`config.mk`:
```
export PLATFORM = asap7
export DESIGN_NAME = cpu_press_gen
export DESIGN_NICKNAME = d
export VERILOG_FILES = /design/src/rtl/cpu_press_gen.sv
export SDC_FILE = /design/constraint.sdc
export NUM_CORES = 1
export LEC_CHECK = 0
export BUFFER_PORTS_ARGS = -buffer_cell BUFx4_ASAP7_75t_R
export CORE_MARGIN = 3
export CORE_UTILIZATION = 40
export CORNER = BC
export CTS_CLUSTER_SIZE = 40
export DETAILED_ROUTE_END_ITERATION = 8
export GPL_TIMING_DRIVEN = 0
export PLACE_DENSITY = 0.8
export SETUP_SLACK_MARGIN = 40.0
export SLEW_MARGIN = 10
export SYNTH_ARGS = -nofsm -noshare
export SYNTH_HDL_FRONTEND = slang
export SYNTH_SLANG_ARGS = --single-unit
```
`constraint.sdc`:
```
# times in ps, capacitances in fF
create_clock -name clk -period 210 [get_ports clk]
set_clock_uncertainty 15 [all_clocks]
set_input_delay 10.5 -clock clk [delete_from_list [all_inputs] [get_ports clk]]
set_output_delay 10.5 -clock clk [all_outputs]
set_load 2 [all_outputs]
```
`src/rtl/cpu_press_gen.sv`:
```
// CyberWar computer-opponent press generator: fires a press when the LFSR word falls
// below the difficulty threshold, then holds off for COOLDOWN cycles. Optional press statistics via CPU_PRESS_STATS_EN.
module cpu_press_gen #(
    parameter int WIDTH    = 10,
    parameter int COOLDOWN = 4
) (
    input  logic             clk,
    input  logic             reset,
    input  logic             enable,
    input  logic [WIDTH-1:0] rnd,
    input  logic [WIDTH-1:0] threshold,
    output logic             press,
    output logic             busy,
    output logic [7:0]       press_count
);

    localparam int CW = (COOLDOWN < 1) ? 1 : $clog2(COOLDOWN + 1);
    localparam logic [CW-1:0] CNT_LOAD = CW'(COOLDOWN - 1);

    typedef enum logic [1:0] {
        S_IDLE,
        S_ARMED,
        S_PRESS,
        S_COOL
    } state_t;

    state_t        state;
    state_t        state_next;
    logic [CW-1:0] cnt;
    logic [CW-1:0] cnt_next;
    logic          hit;

    // Strict unsigned compare: threshold 0 never hits, all-ones misses only rnd all-ones.
    assign hit = (rnd < threshold);

    always_comb begin
        state_next = state;
        cnt_next   = cnt;
        case (state)
            S_IDLE: begin
                if (enable) state_next = S_ARMED;
            end
            S_ARMED: begin
                if (!enable)  state_next = S_IDLE;
                else if (hit) state_next = S_PRESS;
            end
            S_PRESS: begin
                if (!enable) begin
                    state_next = S_IDLE;
                end else begin
                    state_next = S_COOL;
                    cnt_next   = CNT_LOAD;
                end
            end
            S_COOL: begin
                if (!enable) begin
                    state_next = S_IDLE;
                    cnt_next   = '0;
                end else if (cnt == '0) begin
                    state_next = S_ARMED;
                end else begin
                    cnt_next = cnt - 1'b1;
                end
            end
            default: begin
                state_next = S_IDLE;
                cnt_next   = '0;
            end
        endcase
    end

    // Outputs are registered alongside the state so they track it exactly.
    always_ff @(posedge clk or negedge reset) begin
        if (!reset) begin
            state <= S_IDLE;
            cnt   <= '0;
            press <= 1'b0;
            busy  <= 1'b0;
        end else begin
            state <= state_next;
            cnt   <= cnt_next;
            press <= (state_next == S_PRESS);
            busy  <= (state_next == S_PRESS) || (state_next == S_COOL);
        end
    end

`ifdef CPU_PRESS_STATS_EN
    function automatic logic [7:0] sat_inc(input logic [7:0] v);
        return (v == 8'hFF) ? v : v + 8'd1;
    endfunction

    logic press_entry;
    assign press_entry = (state_next == S_PRESS) && (state != S_PRESS);

    always_ff @(posedge clk or negedge reset) begin
        if (!reset) begin
            press_count <= 8'd0;
        end else if (press_entry) begin
            press_count <= sat_inc(press_count);
        end
    end
`else
    assign press_count = 8'd0;
`endif

endmodule
```
# Yosys cells after proc, flatten, opt, wreduce, memory -nomap -nowiden
# Cells that the tools add are included.
# Widths: inputs -> output; s select.
dict set report totals {
  output_inout_bits 10
  input_bits 23
  elab_cells 29
  regBits 7
}
dict set report classes {
  add_sub_neg 1
  n_lt_le_gt_ge 1
  muxes 11
  n_reduce_logical 5
  eq_ne 7
}
# op count
set op_table {}
lappend op_table {{$mux 2} 6}
lappend op_table {{$lt 10x10->1} 1}
lappend op_table {{$mux 3} 3}
lappend op_table {{$eq 2x2->1 const B} 4}
lappend op_table {{$pmux 2 s4} 1}
lappend op_table {{$pmux 3 s2} 1}
lappend op_table {{$logic_not 3->1} 1}
lappend op_table {{$ne 3x3->1 const B} 1}
lappend op_table {{$reduce_and 3->1} 1}
lappend op_table {{$sub 3x1->3 const B} 1}
lappend op_table {{$eq 2x1->1 const B} 1}
lappend op_table {{$logic_not 2->1} 1}
lappend op_table {{$ne 2x2->1 const B} 1}
lappend op_table {{$reduce_bool 2->1} 1}
lappend op_table {{$logic_or 1x1->1} 1}

# Longest topological paths before layout
# Gate-level depths: netlist of run 1.
dict set report depth {
  depth_word 6
  depth_mapped 5
  depth_no_buf 5
}

# Least setup slack after synthesis of run 1
# OpenSTA, ideal clock, no wires.
dict set report synth_path {
  kind {register to register}
  from {reg state[0]}
  to {reg press}
  path_buffers 0
  path_stages_with_launch 5
  arrival_ps 127.7
  period_less_slack_ps 157.4
  setup_slack_ps 52.6
  t_required_ps 180.3
  setup_ps 14.7
  cell_sequence {DFFASRHQNx1 INVx1 OA211x2 AND3x1 OA21x2}
}
dict set report synth_via {
  elab_chain_cells 4
  elab_cells_between_ends 11
  classes_between {4 x eq/ne; 6 x mux; 1 x reduce/logical}
}
# item line
set synth_rtl {}
lappend synth_rtl {{start, declared} 27} ;# state_t state;
lappend synth_rtl {{start signal, assigned} 80} ;# state <= state_next;
lappend synth_rtl {{$mux 2, on equally long branches} {59, 45}}
lappend synth_rtl {{$mux 2, on equally long branches} {56, 44}}
lappend synth_rtl {{$pmux 2 s4 (*)} 39} ;# case (state)
lappend synth_rtl {{$eq 2x2->1 (*)} 82} ;# press <= (state_next == S_PRESS);
lappend synth_rtl {{end signal, assigned} 82}
lappend synth_rtl {{end, declared} 12} ;# output logic press,
# Every way passes the cells marked *; elsewhere a longest branch is shown, timed or not.
# A chain may end at the register's enable or synchronous reset.

# Final worst setup path of run 1
# Ends and elaborated chain as after synthesis.

==> results of run 1 <==
-- Yosys cell counts, drive strengths merged --
| library cell | instances | area, um2 |
|---|---|---|
| AND4 | 1 | 0.1021 |
| BUF | 9 | 0.6707 |
| NOR2 | 1 | 0.08748 |
| TIEHI | 1 | 0.04374 |
| AO32 | 1 | 0.1166 |
| MAJ | 1 | 0.1312 |
| TIELO | 1 | 0.04374 |
| OAI21 | 1 | 0.1166 |
| OA21 | 6 | 0.6124 |
| OA22 | 2 | 0.2916 |
| AND2 | 4 | 0.3499 |
| OR3 | 3 | 0.2770 |
| DFFASRHQN | 6 | 2.274 |
| NAND2 | 4 | 0.3499 |
| OAI22 | 1 | 0.1458 |
| XNOR2 | 6 | 1.006 |
| AND3 | 2 | 0.1750 |
| AOI211 | 1 | 0.1750 |
| AO21 | 5 | 0.4520 |
| AO22 | 1 | 0.1312 |
| NOR3 | 1 | 0.1604 |
| INV | 19 | 0.8456 |
| OA222 | 1 | 0.1750 |
| OA31 | 1 | 0.2187 |
| OA211 | 3 | 0.3499 |
-- worst min path at each step --
stage,start,to,depth (start not counted)
3_5_place_dp,reset,cnt[1],1
6_report,reset,cnt[2],4
2_1_floorplan,reset,busy,0
5_1_grt,reset,cnt[1],4
4_1_cts,reset,cnt[1],4
3_3_place_gp,reset,cnt[2],1
-- per-stage QoR --
| stage | setup WS [ps] | util | hold slack (ps) |
|---|---|---|---|
| finish | 48.38 | 0.6690 | 3.573 |
| global placement | 45.64 | 0.6435 | -2.789 |
| detailed placement | 44.12 | 0.6435 | -2.588 |
| floorplan | 52.63 | - | -21.40 |
| CTS | 43.44 | 0.6683 | 3.350 |
| global route | 44.94 | 0.6690 | 3.632 |
-- cell type report --
type | count | area [um2]
tap | 32 | 0.9331
inverter | 19 | 0.8602
fill | 123 | 6.794
clock buffer | 3 | 0.2187
sequential | 6 | 2.274
tie | 14 | 0.6124
buffer | 9 | 0.6707
timing repair buffer | 28 | 2.741
multi-input combinational | 46 | 5.424
-- state kept, by name, indices dropped and copies added (netlist names) --
| name | count |
|---|---|
| press | 1 |
| busy | 1 |
| state | 1 |
| cnt | 3 |
-- cell families after synthesis --
group	count (synthesis)
XOR/XNOR	6
buffers and inverters	28
AO/OA/AOI/OAI	23
other	2
AND/OR/NAND/NOR	16
adder cells (fa/ha/maj)	1
flip-flops	6
-- where the power goes --
group	switching [uW]	internal [uW]
registers	10.3	43.7
clock network	14.4	18.9
logic	40.6	58.7
total	65.3	121
-- what timing repair did --
| action | in CTS | in global routing |
|---|---|---|
| resized for setup | 0 | 1 |
| endpoints found under the hold margin | 8 | 0 |
| hold buffers | 4 | 0 |
| endpoints found under the setup margin | 0 | 3 |
-- worst max-delay path, stage by stage, from the launching register on --
cell and delay, ps:
DFFASRHQNx1 54, INVx2 16, OA211x2 25, AND3x1 21, OA21x2 17
-- routing by layer --
| layer | up-vias | share of wire | GRT usage | wire length [um] |
|---|---|---|---|---|
| M7 | - | 0 | 0 | 0 |
| M6 | 0 | 0 | 0 | 0 |
| M5 | 0 | 0.093 | 0.02059 | 22 |
| M4 | 16 | 0.28 | 0.03732 | 66 |
| M3 | 41 | 0.41 | 0.04580 | 97 |
| M2 | 366 | 0.21 | 0.03016 | 50 |
| M1 | 329 | - | - | - |
==> impl_metrics.py, run 1 <==
metrics = {
    "setup_path": {
        "rrSetupSlack_ps": 48,
        "startpoint": "state[0]",
        "rr_endpoint": "press",
        "r2r-start": "state[0]",
        "critical_path_class": "flip-flop to flip-flop",
        "arrival_ps": 160,
        "cp-start-kind": "flip-flop",
        "path_max_fanout": 5,
        "cp-endpoint": "press",
        "reg2reg_depth": 4,
        "cp.required_ps": 208,
        "endpoint_kind": "flip-flop",
    },
    "run_status": {
        "status": "complete, no violations",
    },
    "yosys": {
        "synthSimpleGateAreaFrac": 0.1614,
        "synth_comb_area_leader": "compound AO/OA/AOI/OAI gates",
        "synth.ff_latch_count": 6,
        "post_synth_fa_ha_maj_area_fraction": 0.01411,
        "synth_area_um2": 9.302,
        "postSynthAreaPerCell_um2": 0.1134,
        "synth_compound_area_frac": 0.2994,
        "seq_area_frac_synth": 0.2445,
        "yosysUniqueCellTypes": 30,
        "synth-xor-area-share": 0.1082,
        "yosys_warnings": 1,
        "synthesis.instances": 82,
    },
    "clock_tree": {
        "cts_buffers": 3,
        "clockRootBuffer": "BUFx2",
        "clk_latency_ps": 26,
        "clock_sinks": 6,
        "clk_pin_slew_ps": 9,
        "htreeDepth": 1,
        "cts_setup_buffers": 0,
        "clockBufferDepth": 2,
        "cts_tree": "built",
    },
    "placement": {
        "place_congestion": 0.4880,
        "dpl.cell_count": 150,
        "io_buffer_count": 24,
        "place_area_um2": 13.21,
        "dpl.hpwl_um": 227.6,
    },
    "floorplan": {
        "core_area_um2": 20.53,
        "num_rows": 16,
        "die_h_um": 10.82,
        "die_w_um": 10.82,
        "num_io_pins": 33,
        "dieArea_um2": 117.1,
        "start_util": 0.4531,
    },
    "finish": {
        "final_common_cell": "BUFx4",
        "final_area_um2": 13.73,
        "drive_above_1_share": 0.5200,
        "diodes": 0,
        "area_growth_pct": 47.65,
        "final_cell_mix": "BUFx4, INVx1, BUFx2",
        "fin_cells": 157,
        "nets": 150,
    },
    "sta": {
        "max_slew_margin": 0.8740,
        "hold_viol": 0,
        "period_minus_slack_ps": 161.6,
        "max_freq_ghz": 6.187,
        "slew_violations": 0,
        "rsz0062_at_grt": "no",
        "fin_crit_sh": 0.7696,
        "setup_viol": 0,
        "worst_slew_pin_slew_ps": 40.31,
        "setup_tns_ps": 0,
    },
    "route": {
        "vias": 752,
        "drt_iter0_markers": 6,
        "ant_nets": 0,
        "wire_per_inst_um": 1.510,
        "dr.pass1.iters": 2,
        "vias_per_cell": 4.790,
        "drc": 0,
        "wirelength_um": 237,
    },
    "power": {
        "power_density_nw_per_um2": 13580,
        "p_total_uw": 186.5,
        "vdd_drop_max_mv": 4.744,
        "p_leak_uw": 0.007753,
    },
    "global_route": {
        "grt_pass1_vias": 811,
        "grt_pass1_wl_um": 368,
        "grt_overflow": 0,
        "track_usage": 0.02637,
        "grt_max_degree": 8,
    },
    "min_path": {
        "hold_path.class": "primary input to async pin",
    },
    "job": {
        "max_cap_violations": 0,
    },
}
No activity file was read; power rests on OpenSTA's default activity.
==> run 2: changes to the inputs <==
--- a/config.mk
+++ b/config.mk
@@ -5,6 +5,7 @@
 export SDC_FILE = /design/constraint.sdc
 export NUM_CORES = 1
 export LEC_CHECK = 0
+export ABC_AREA = 1
 export BUFFER_PORTS_ARGS = -buffer_cell BUFx4_ASAP7_75t_R
 export CORE_MARGIN = 3
 export CORE_UTILIZATION = 40
@@ -12,7 +13,7 @@
 export CTS_CLUSTER_SIZE = 40
 export DETAILED_ROUTE_END_ITERATION = 8
 export GPL_TIMING_DRIVEN = 0
-export PLACE_DENSITY = 0.8
+export PLACE_DENSITY = 0.79
 export SETUP_SLACK_MARGIN = 40.0
 export SLEW_MARGIN = 10
 export SYNTH_ARGS = -nofsm -noshare
==> constraint.sdc (replaced) <==
# times in ps, capacitances in fF
create_clock -name clk -period 155 [get_ports clk]
set_clock_uncertainty 15 [all_clocks]
set_input_delay 7.75 -clock clk [delete_from_list [all_inputs] [get_ports clk]]
set_output_delay 7.75 -clock clk [all_outputs]
set_load 2 [all_outputs]
==> run 2 against run 1 <==
Compared with the run above:
- critical endpoint is now busy
- worst hold slack better by 5.7 ps
- the flow now finishes with violations (negative setup slack)
- non-clock buffer count up 8
- setup slack worse by 51 ps
- clock power up 44%
- cell count up 8.3%
- synthesized area up 3.3%
- sequential power up 47%
- utilization about the same
- wire length down 0.42%
- critical path type unchanged
- register-to-register slack worse by 51 ps
- via count up 1.6%
==> impl_metrics.py, run 2 <==
metrics = {
    "run_status": {
        "status": "finished, violations left",
        "violations": "negative setup slack",
    },
    "floorplan": {
        "core_area_um2": 22.31,
        "num_io_pins": 33,
        "start_util": 0.4307,
        "dieArea_um2": 118.8,
        "die_w_um": 10.90,
        "die_h_um": 10.90,
        "num_rows": 17,
    },
    "setup_path": {
        "path_cells": "INVx4, NAND2x1, AO21x1, AO21x1, NOR2x1, NAND2x2, AOI21x1",
        "cp-endpoint": "busy",
        "path_max_fanout": 3,
        "cp.required_ps": 154,
        "cp-start-kind": "flip-flop",
        "reg2reg_depth": 7,
        "r2r-start": "state[0]",
        "cpLargestDelayFamily": "flip-flops",
        "critical_path_class": "flip-flop to flip-flop",
        "rrSetupSlack_ps": -2,
        "rr_endpoint": "busy",
        "critPathMaxStageDelay_ps": 50,
        "crit_buf_inv": 1,
        "cp.depth": 7,
        "arrival_ps": 156,
        "startpoint": "state[0]",
        "crit_path_top_delay_cell": "DFFASRHQNx1",
        "crit_top_cell": "AO21x1",
        "endpoint_kind": "flip-flop",
    },
    "route": {
        "wl_m4_um": 59,
        "dr.pass1.iters": 2,
        "vias_per_cell": 4.494,
        "wire_per_inst_um": 1.388,
        "drc": 0,
        "drt_iter0_markers": 3,
        "routedLengthm2_um": 55,
        "m3WireLength_um": 98,
        "vias": 764,
        "ant_nets": 0,
        "wirelength_um": 236,
    },
    "placement": {
        "pre_cts_ws_ps": -10.52,
        "io_buffer_count": 24,
        "place_area_um2": 13.57,
        "place_congestion": 0.4805,
        "dpl.hpwl_um": 218.9,
    },
    "sta": {
        "fin_crit_sh": 1.016,
        "rsz0062_at_grt": "yes",
        "period_minus_slack_ps": 157.4,
        "hold_viol": 0,
        "max_slew_margin": 0.8935,
        "layout_setup_ws_ps": -2.440,
        "slew_violations": 0,
        "max_freq_ghz": 6.352,
        "worst_slew_pin_slew_ps": 34.07,
        "setup_tns_ps": -6.022,
        "setup_viol": 3,
        "whs_ps": 9.302,
    },
    "yosys": {
        "post_synth_most_frequent_cells": "INVx1, BUFx2, NAND2x1, NOR2x1",
        "yosys_warnings": 1,
        "synth.most_common_cell": "INVx1",
        "synth-main-ff-cell": "DFFASRHQNx1",
        "postSynthAreaPerCell_um2": 0.1144,
        "synth_top_area_frac": 0.2367,
        "seq_area_frac_synth": 0.2367,
        "yosysUniqueCellTypes": 23,
        "synthesis.instances": 84,
        "synthTopCellsByArea": "DFFASRHQNx1, XNOR2x2, NAND2x1",
        "synth.ff_latch_count": 6,
        "synthArstFlopShare": 1.000,
        "synth_area_um2": 9.608,
        "yosysTopAreaCell": "DFFASRHQNx1",
    },
    "finish": {
        "drive_above_1_share": 0.4632,
        "multi_input_area_um2": 5.919,
        "largest_reg_flops": 3,
        "diodes": 0,
        "n_fill_cell": 123,
        "largest-register": "cnt",
        "final_common_cell": "BUFx4",
        "area_growth_pct": 55.39,
        "nets": 161,
        "final_cell_mix": "BUFx4, BUFx2, INVx1",
        "regArea_um2": 2.274,
        "final_area_um2": 14.93,
    },
    "min_path": {
        "min_path_cells": 4,
        "hold_path.class": "primary input to flip-flop",
    },
    "global_route": {
        "grt_pass1_vias": 845,
        "grt_pass1_wl_um": 383,
        "grt_overflow": 0,
        "track_usage": 0.02644,
        "grt_max_degree": 7,
    },
    "clock_tree": {
        "clockRootBuffer": "BUFx2",
        "cts_buffers": 3,
        "clockBufferDepth": 2,
        "htreeDepth": 1,
        "clk_latency_ps": 27,
        "cts_tree": "built",
        "clock_sinks": 6,
        "clk_pin_slew_ps": 10,
    },
    "power": {
        "p_total_uw": 287.1,
        "switching_share": 0.3422,
        "power_density_nw_per_um2": 19230,
        "p_leak_uw": 0.008834,
        "p_switching_uw": 98.24,
        "clockPowerShare": 0.166,
        "power_frac_comb": 0.557,
        "vdd_drop_max_mv": 9.117,
        "p_seq_frac": 0.277,
        "p_int_uw": 188.9,
    },
    "job": {
        "max_cap_violations": 0,
    },
}
[run 2: cell types whose count changed after synthesis, moves of 3 or more]
cell	previous run	this run
INVx1	18	15
NAND2x1	4	8
OA211x2	3	0
OAI21x1	1	5
NOR2x1	1	8
OA21x2	6	2
[run 2: worst min-delay path by stage]
stage,start,end
after floorplan,reset,busy
final,enable,cnt[0]
after CTS,enable,state[0]
after detailed placement,reset,press
after global placement,reset,press
after global routing,enable,state[0]
[run 2: area by class of cell]
cell class              count  share of cell area
well taps                  34             0.06641
flip-flops and latches      6              0.1523
repair buffers             37              0.2383
plain buffers               8             0.03906
clock buffers               3             0.01465
inverters                  16             0.05176
tie cells                  14             0.04102
multi-input cells          52              0.3965
[run 2: tightest hold or removal path, cell delays in order]
cell	delay, ps
BUFx2	10
BUFx4	19
AO21x1	14
OA21x2	11
[run 2: through the flow]
stage               cells    util
floorplan              96       -
global placement      154  0.6085
detailed placement    154  0.6085
CTS                   169  0.6647
global route          170  0.6693
finish                170  0.6693
[run 2: logic make-up after synthesis]
group	count (synthesis)	synth area share
xor+xnor	9	0.1563
buf+inv	24	0.1381
simple gates	26	0.2671
compound gates	16	0.1791
fa+ha+maj	1	0.01366
other cells	2	0.009105
flops	6	0.2367
[run 2: power groups by stage]
stage	combinational [uW]	clock, uW	sequential, uW
floorplan	94.9	0	85.1
global placement	126	0	87.1
detailed placement	128	0	86.5
CTS	158	48.5	79.6
global route	167	50.8	80.7
finish	160	47.8	79.5
[run 2: layer usage]
| layer | share of wire | up-vias | GRT usage |
|---|---|---|---|
| M1 | - | 336 | - |
| M2 | 0.23 | 370 | 0.03252 |
| M3 | 0.42 | 41 | 0.04655 |
| M4 | 0.25 | 17 | 0.03967 |
| M5 | 0.093 | 0 | 0.01467 |
| M6 | 0 | 0 | 0 |
| M7 | 0 | - | 0 |
[run 2: repair_timing]
item | in CTS | in global routing
setup buffers | 6 | 1
setup endpoints to repair | 7 | 8
gates resized for setup | 4 | 1
hold buffers | 6 | 0
endpoints found under the hold margin | 9 | 0
pin swaps | 2 | 1
==> run 3: changes to the inputs <==
--- a/config.mk
+++ b/config.mk
@@ -7,6 +7,8 @@
 export LEC_CHECK = 0
 export ABC_AREA = 1
 export BUFFER_PORTS_ARGS = -buffer_cell BUFx4_ASAP7_75t_R
+export CAP_MARGIN = 20
+export CORE_ASPECT_RATIO = 0.75
 export CORE_MARGIN = 3
 export CORE_UTILIZATION = 40
 export CORNER = BC
@@ -15,6 +17,7 @@
 export GPL_TIMING_DRIVEN = 0
 export PLACE_DENSITY = 0.79
 export SETUP_SLACK_MARGIN = 40.0
+export SKIP_LAST_GASP = 1
 export SLEW_MARGIN = 10
 export SYNTH_ARGS = -nofsm -noshare
 export SYNTH_HDL_FRONTEND = slang
==> run 3 against run 2 <==
Compared with the run above:
- the flow still finishes with violations (negative setup slack)
- count of clock-buffer cells in the layout unchanged
- die area up 0.51%
- power decreased by 6.2%
- sequential power increased by 9.6%
- combinational power decreased by 14%
- critical endpoint is now state[0]
- largest cell class unchanged
- first-iteration DRC count is 33% lower
==> impl_metrics.py, run 3 (same netlist as run 2, synthesis figures left out) <==
metrics = {
    "finish": {
        "n_fill_cell": 124,
        "final_area_um2": 14.41,
        "post-route-util": 0.6786,
        "diodes": 0,
        "final_common_cell": "BUFx4",
        "largest_reg_flops": 3,
        "drive_above_1_share": 0.4470,
        "final_cell_mix": "BUFx4, BUFx2, INVx1",
        "nets": 157,
        "largest-register": "cnt",
        "area_growth_pct": 49.93,
    },
    "floorplan": {
        "num_rows": 14,
        "num_io_pins": 33,
        "start_util": 0.4526,
        "dieArea_um2": 119.4,
        "die_h_um": 10.24,
        "die_w_um": 11.66,
        "core_area_um2": 21.23,
    },
    "sta": {
        "period_minus_slack_ps": 159.7,
        "hold_viol": 0,
        "max_slew_margin": 0.8792,
        "max_freq_ghz": 6.262,
        "fin_crit_sh": 1.030,
        "slew_violations": 0,
        "whs_ps": 0.7389,
        "rsz0062_at_grt": "yes",
        "layout_setup_ws_ps": -4.696,
        "setup_viol": 3,
        "worst_slew_pin_slew_ps": 38.66,
    },
    "route": {
        "vias": 735,
        "drt_iter0_markers": 2,
        "routedLengthm2_um": 68,
        "wire_per_inst_um": 1.463,
        "wirelength_um": 234,
        "vias_per_cell": 4.594,
        "wl_m4_um": 50,
        "drc": 0,
        "ant_nets": 0,
        "dr.pass1.iters": 2,
        "m3WireLength_um": 79,
    },
    "setup_path": {
        "crit_top_cell": "AO21x1",
        "crit_buf_inv": 1,
        "critPathMaxStageDelay_ps": 51,
        "reg2reg_depth": 7,
        "path_cells": "INVx4, NAND2x1, AO21x1, AO21x1, NOR2x1, NAND2x2, AND2x4",
        "rrSetupSlack_ps": -5,
        "path_max_fanout": 3,
        "endpoint_kind": "flip-flop",
        "cp.required_ps": 154,
        "critical_path_class": "flip-flop to flip-flop",
        "rr_endpoint": "state[0]",
        "arrival_ps": 158,
        "startpoint": "state[0]",
        "crit_path_top_delay_cell": "DFFASRHQNx1",
        "cp-start-kind": "flip-flop",
        "cpLargestDelayFamily": "flip-flops",
        "r2r-start": "state[0]",
    },
    "clock_tree": {
        "clockRootBuffer": "BUFx2",
        "cts_buffers": 3,
        "clk_pin_slew_ps": 9,
        "htreeDepth": 1,
        "clockBufferDepth": 2,
        "clock_sinks": 6,
        "clk_latency_ps": 26,
        "cts_tree": "built",
    },
    "power": {
        "power_density_nw_per_um2": 18700,
        "p_leak_uw": 0.008563,
        "vdd_drop_max_mv": 7.554,
    },
    "placement": {
        "dpl.hpwl_um": 218.6,
        "place_congestion": 0.4616,
        "place_area_um2": 13.40,
        "io_buffer_count": 24,
    },
    "job": {
        "max_cap_violations": 0,
    },
    "run_status": {
        "status": "finished, violations left",
        "violations": "negative setup slack",
    },
    "global_route": {
        "grt_overflow": 0,
        "grt_pass1_vias": 799,
        "grt_max_degree": 7,
        "grt_pass1_wl_um": 371,
        "track_usage": 0.02537,
    },
    "min_path": {
        "hold_path.class": "primary input to async pin",
    },
}
==> run 3: tightest hold or removal path, delay by kind of cell <==
kind     cells  cell delay (ps)
buf+inv      4               55
==> run 3: layer usage <==
metal  GRT usage  vias to the layer above  share of wire
M6             0                        0              0
M3       0.03786                       48           0.34
M4       0.02561                       28           0.21
M5       0.02586                        0           0.15
M1             -                      327              -
M2       0.03971                      332           0.29
M7             0                        -              0
==> run 3: layout make-up <==
type | count | area (um2) | area share
clock buffers | 3 | 0.2187 | 0.01518
multi-input cells | 52 | 5.919 | 0.4109
flip-flops and latches | 6 | 2.274 | 0.1579
repair buffers | 33 | 3.208 | 0.2227
tie cells | 14 | 0.6124 | 0.04251
inverters | 16 | 0.7727 | 0.05364
well taps | 28 | 0.8165 | 0.05668
plain buffers | 8 | 0.5832 | 0.04049
==> run 3: what timing repair did <==
action                                 4_1_cts  5_1_grt
hold buffers                                 5        0
gates resized for setup                      4        0
setup endpoints to repair                    7        7
endpoints found under the hold margin        9        0
pin swaps                                    2        0
setup buffers                                4        0
==> run 3: stage by stage <==
step	std cells	TNS [ps]	power, uW	worst slack, ps
floorplan	96	-16.09	180.0	-5.747
global placement	148	-34.67	213.6	-11.94
detailed placement	148	-37.57	215.7	-13.13
CTS	160	-10.11	268.9	-3.965
global route	160	-29.56	279.8	-9.137
finish	160	-12.32	269.4	-4.696
==> run 3: worst max-delay path by stage <==
| stage | to | slack, ps | cells past startpoint |
|---|---|---|---|
| after floorplan | busy | -6 | 7 |
| after global placement | busy | -12 | 7 |
| after detailed placement | busy | -13 | 7 |
| after CTS | state[0] | -4 | 7 |
| after global routing | state[0] | -9 | 7 |
| final | state[0] | -5 | 7 |
==> run 3: where the power goes <==
group          switching [uW]  leakage (uW)  internal (uW)  total [uW]
Clock                    19.5      0.000130           25.6        45.2
Sequential               19.6      0.000672           67.6        87.1
Combinational            54.7       0.00776           82.4         137
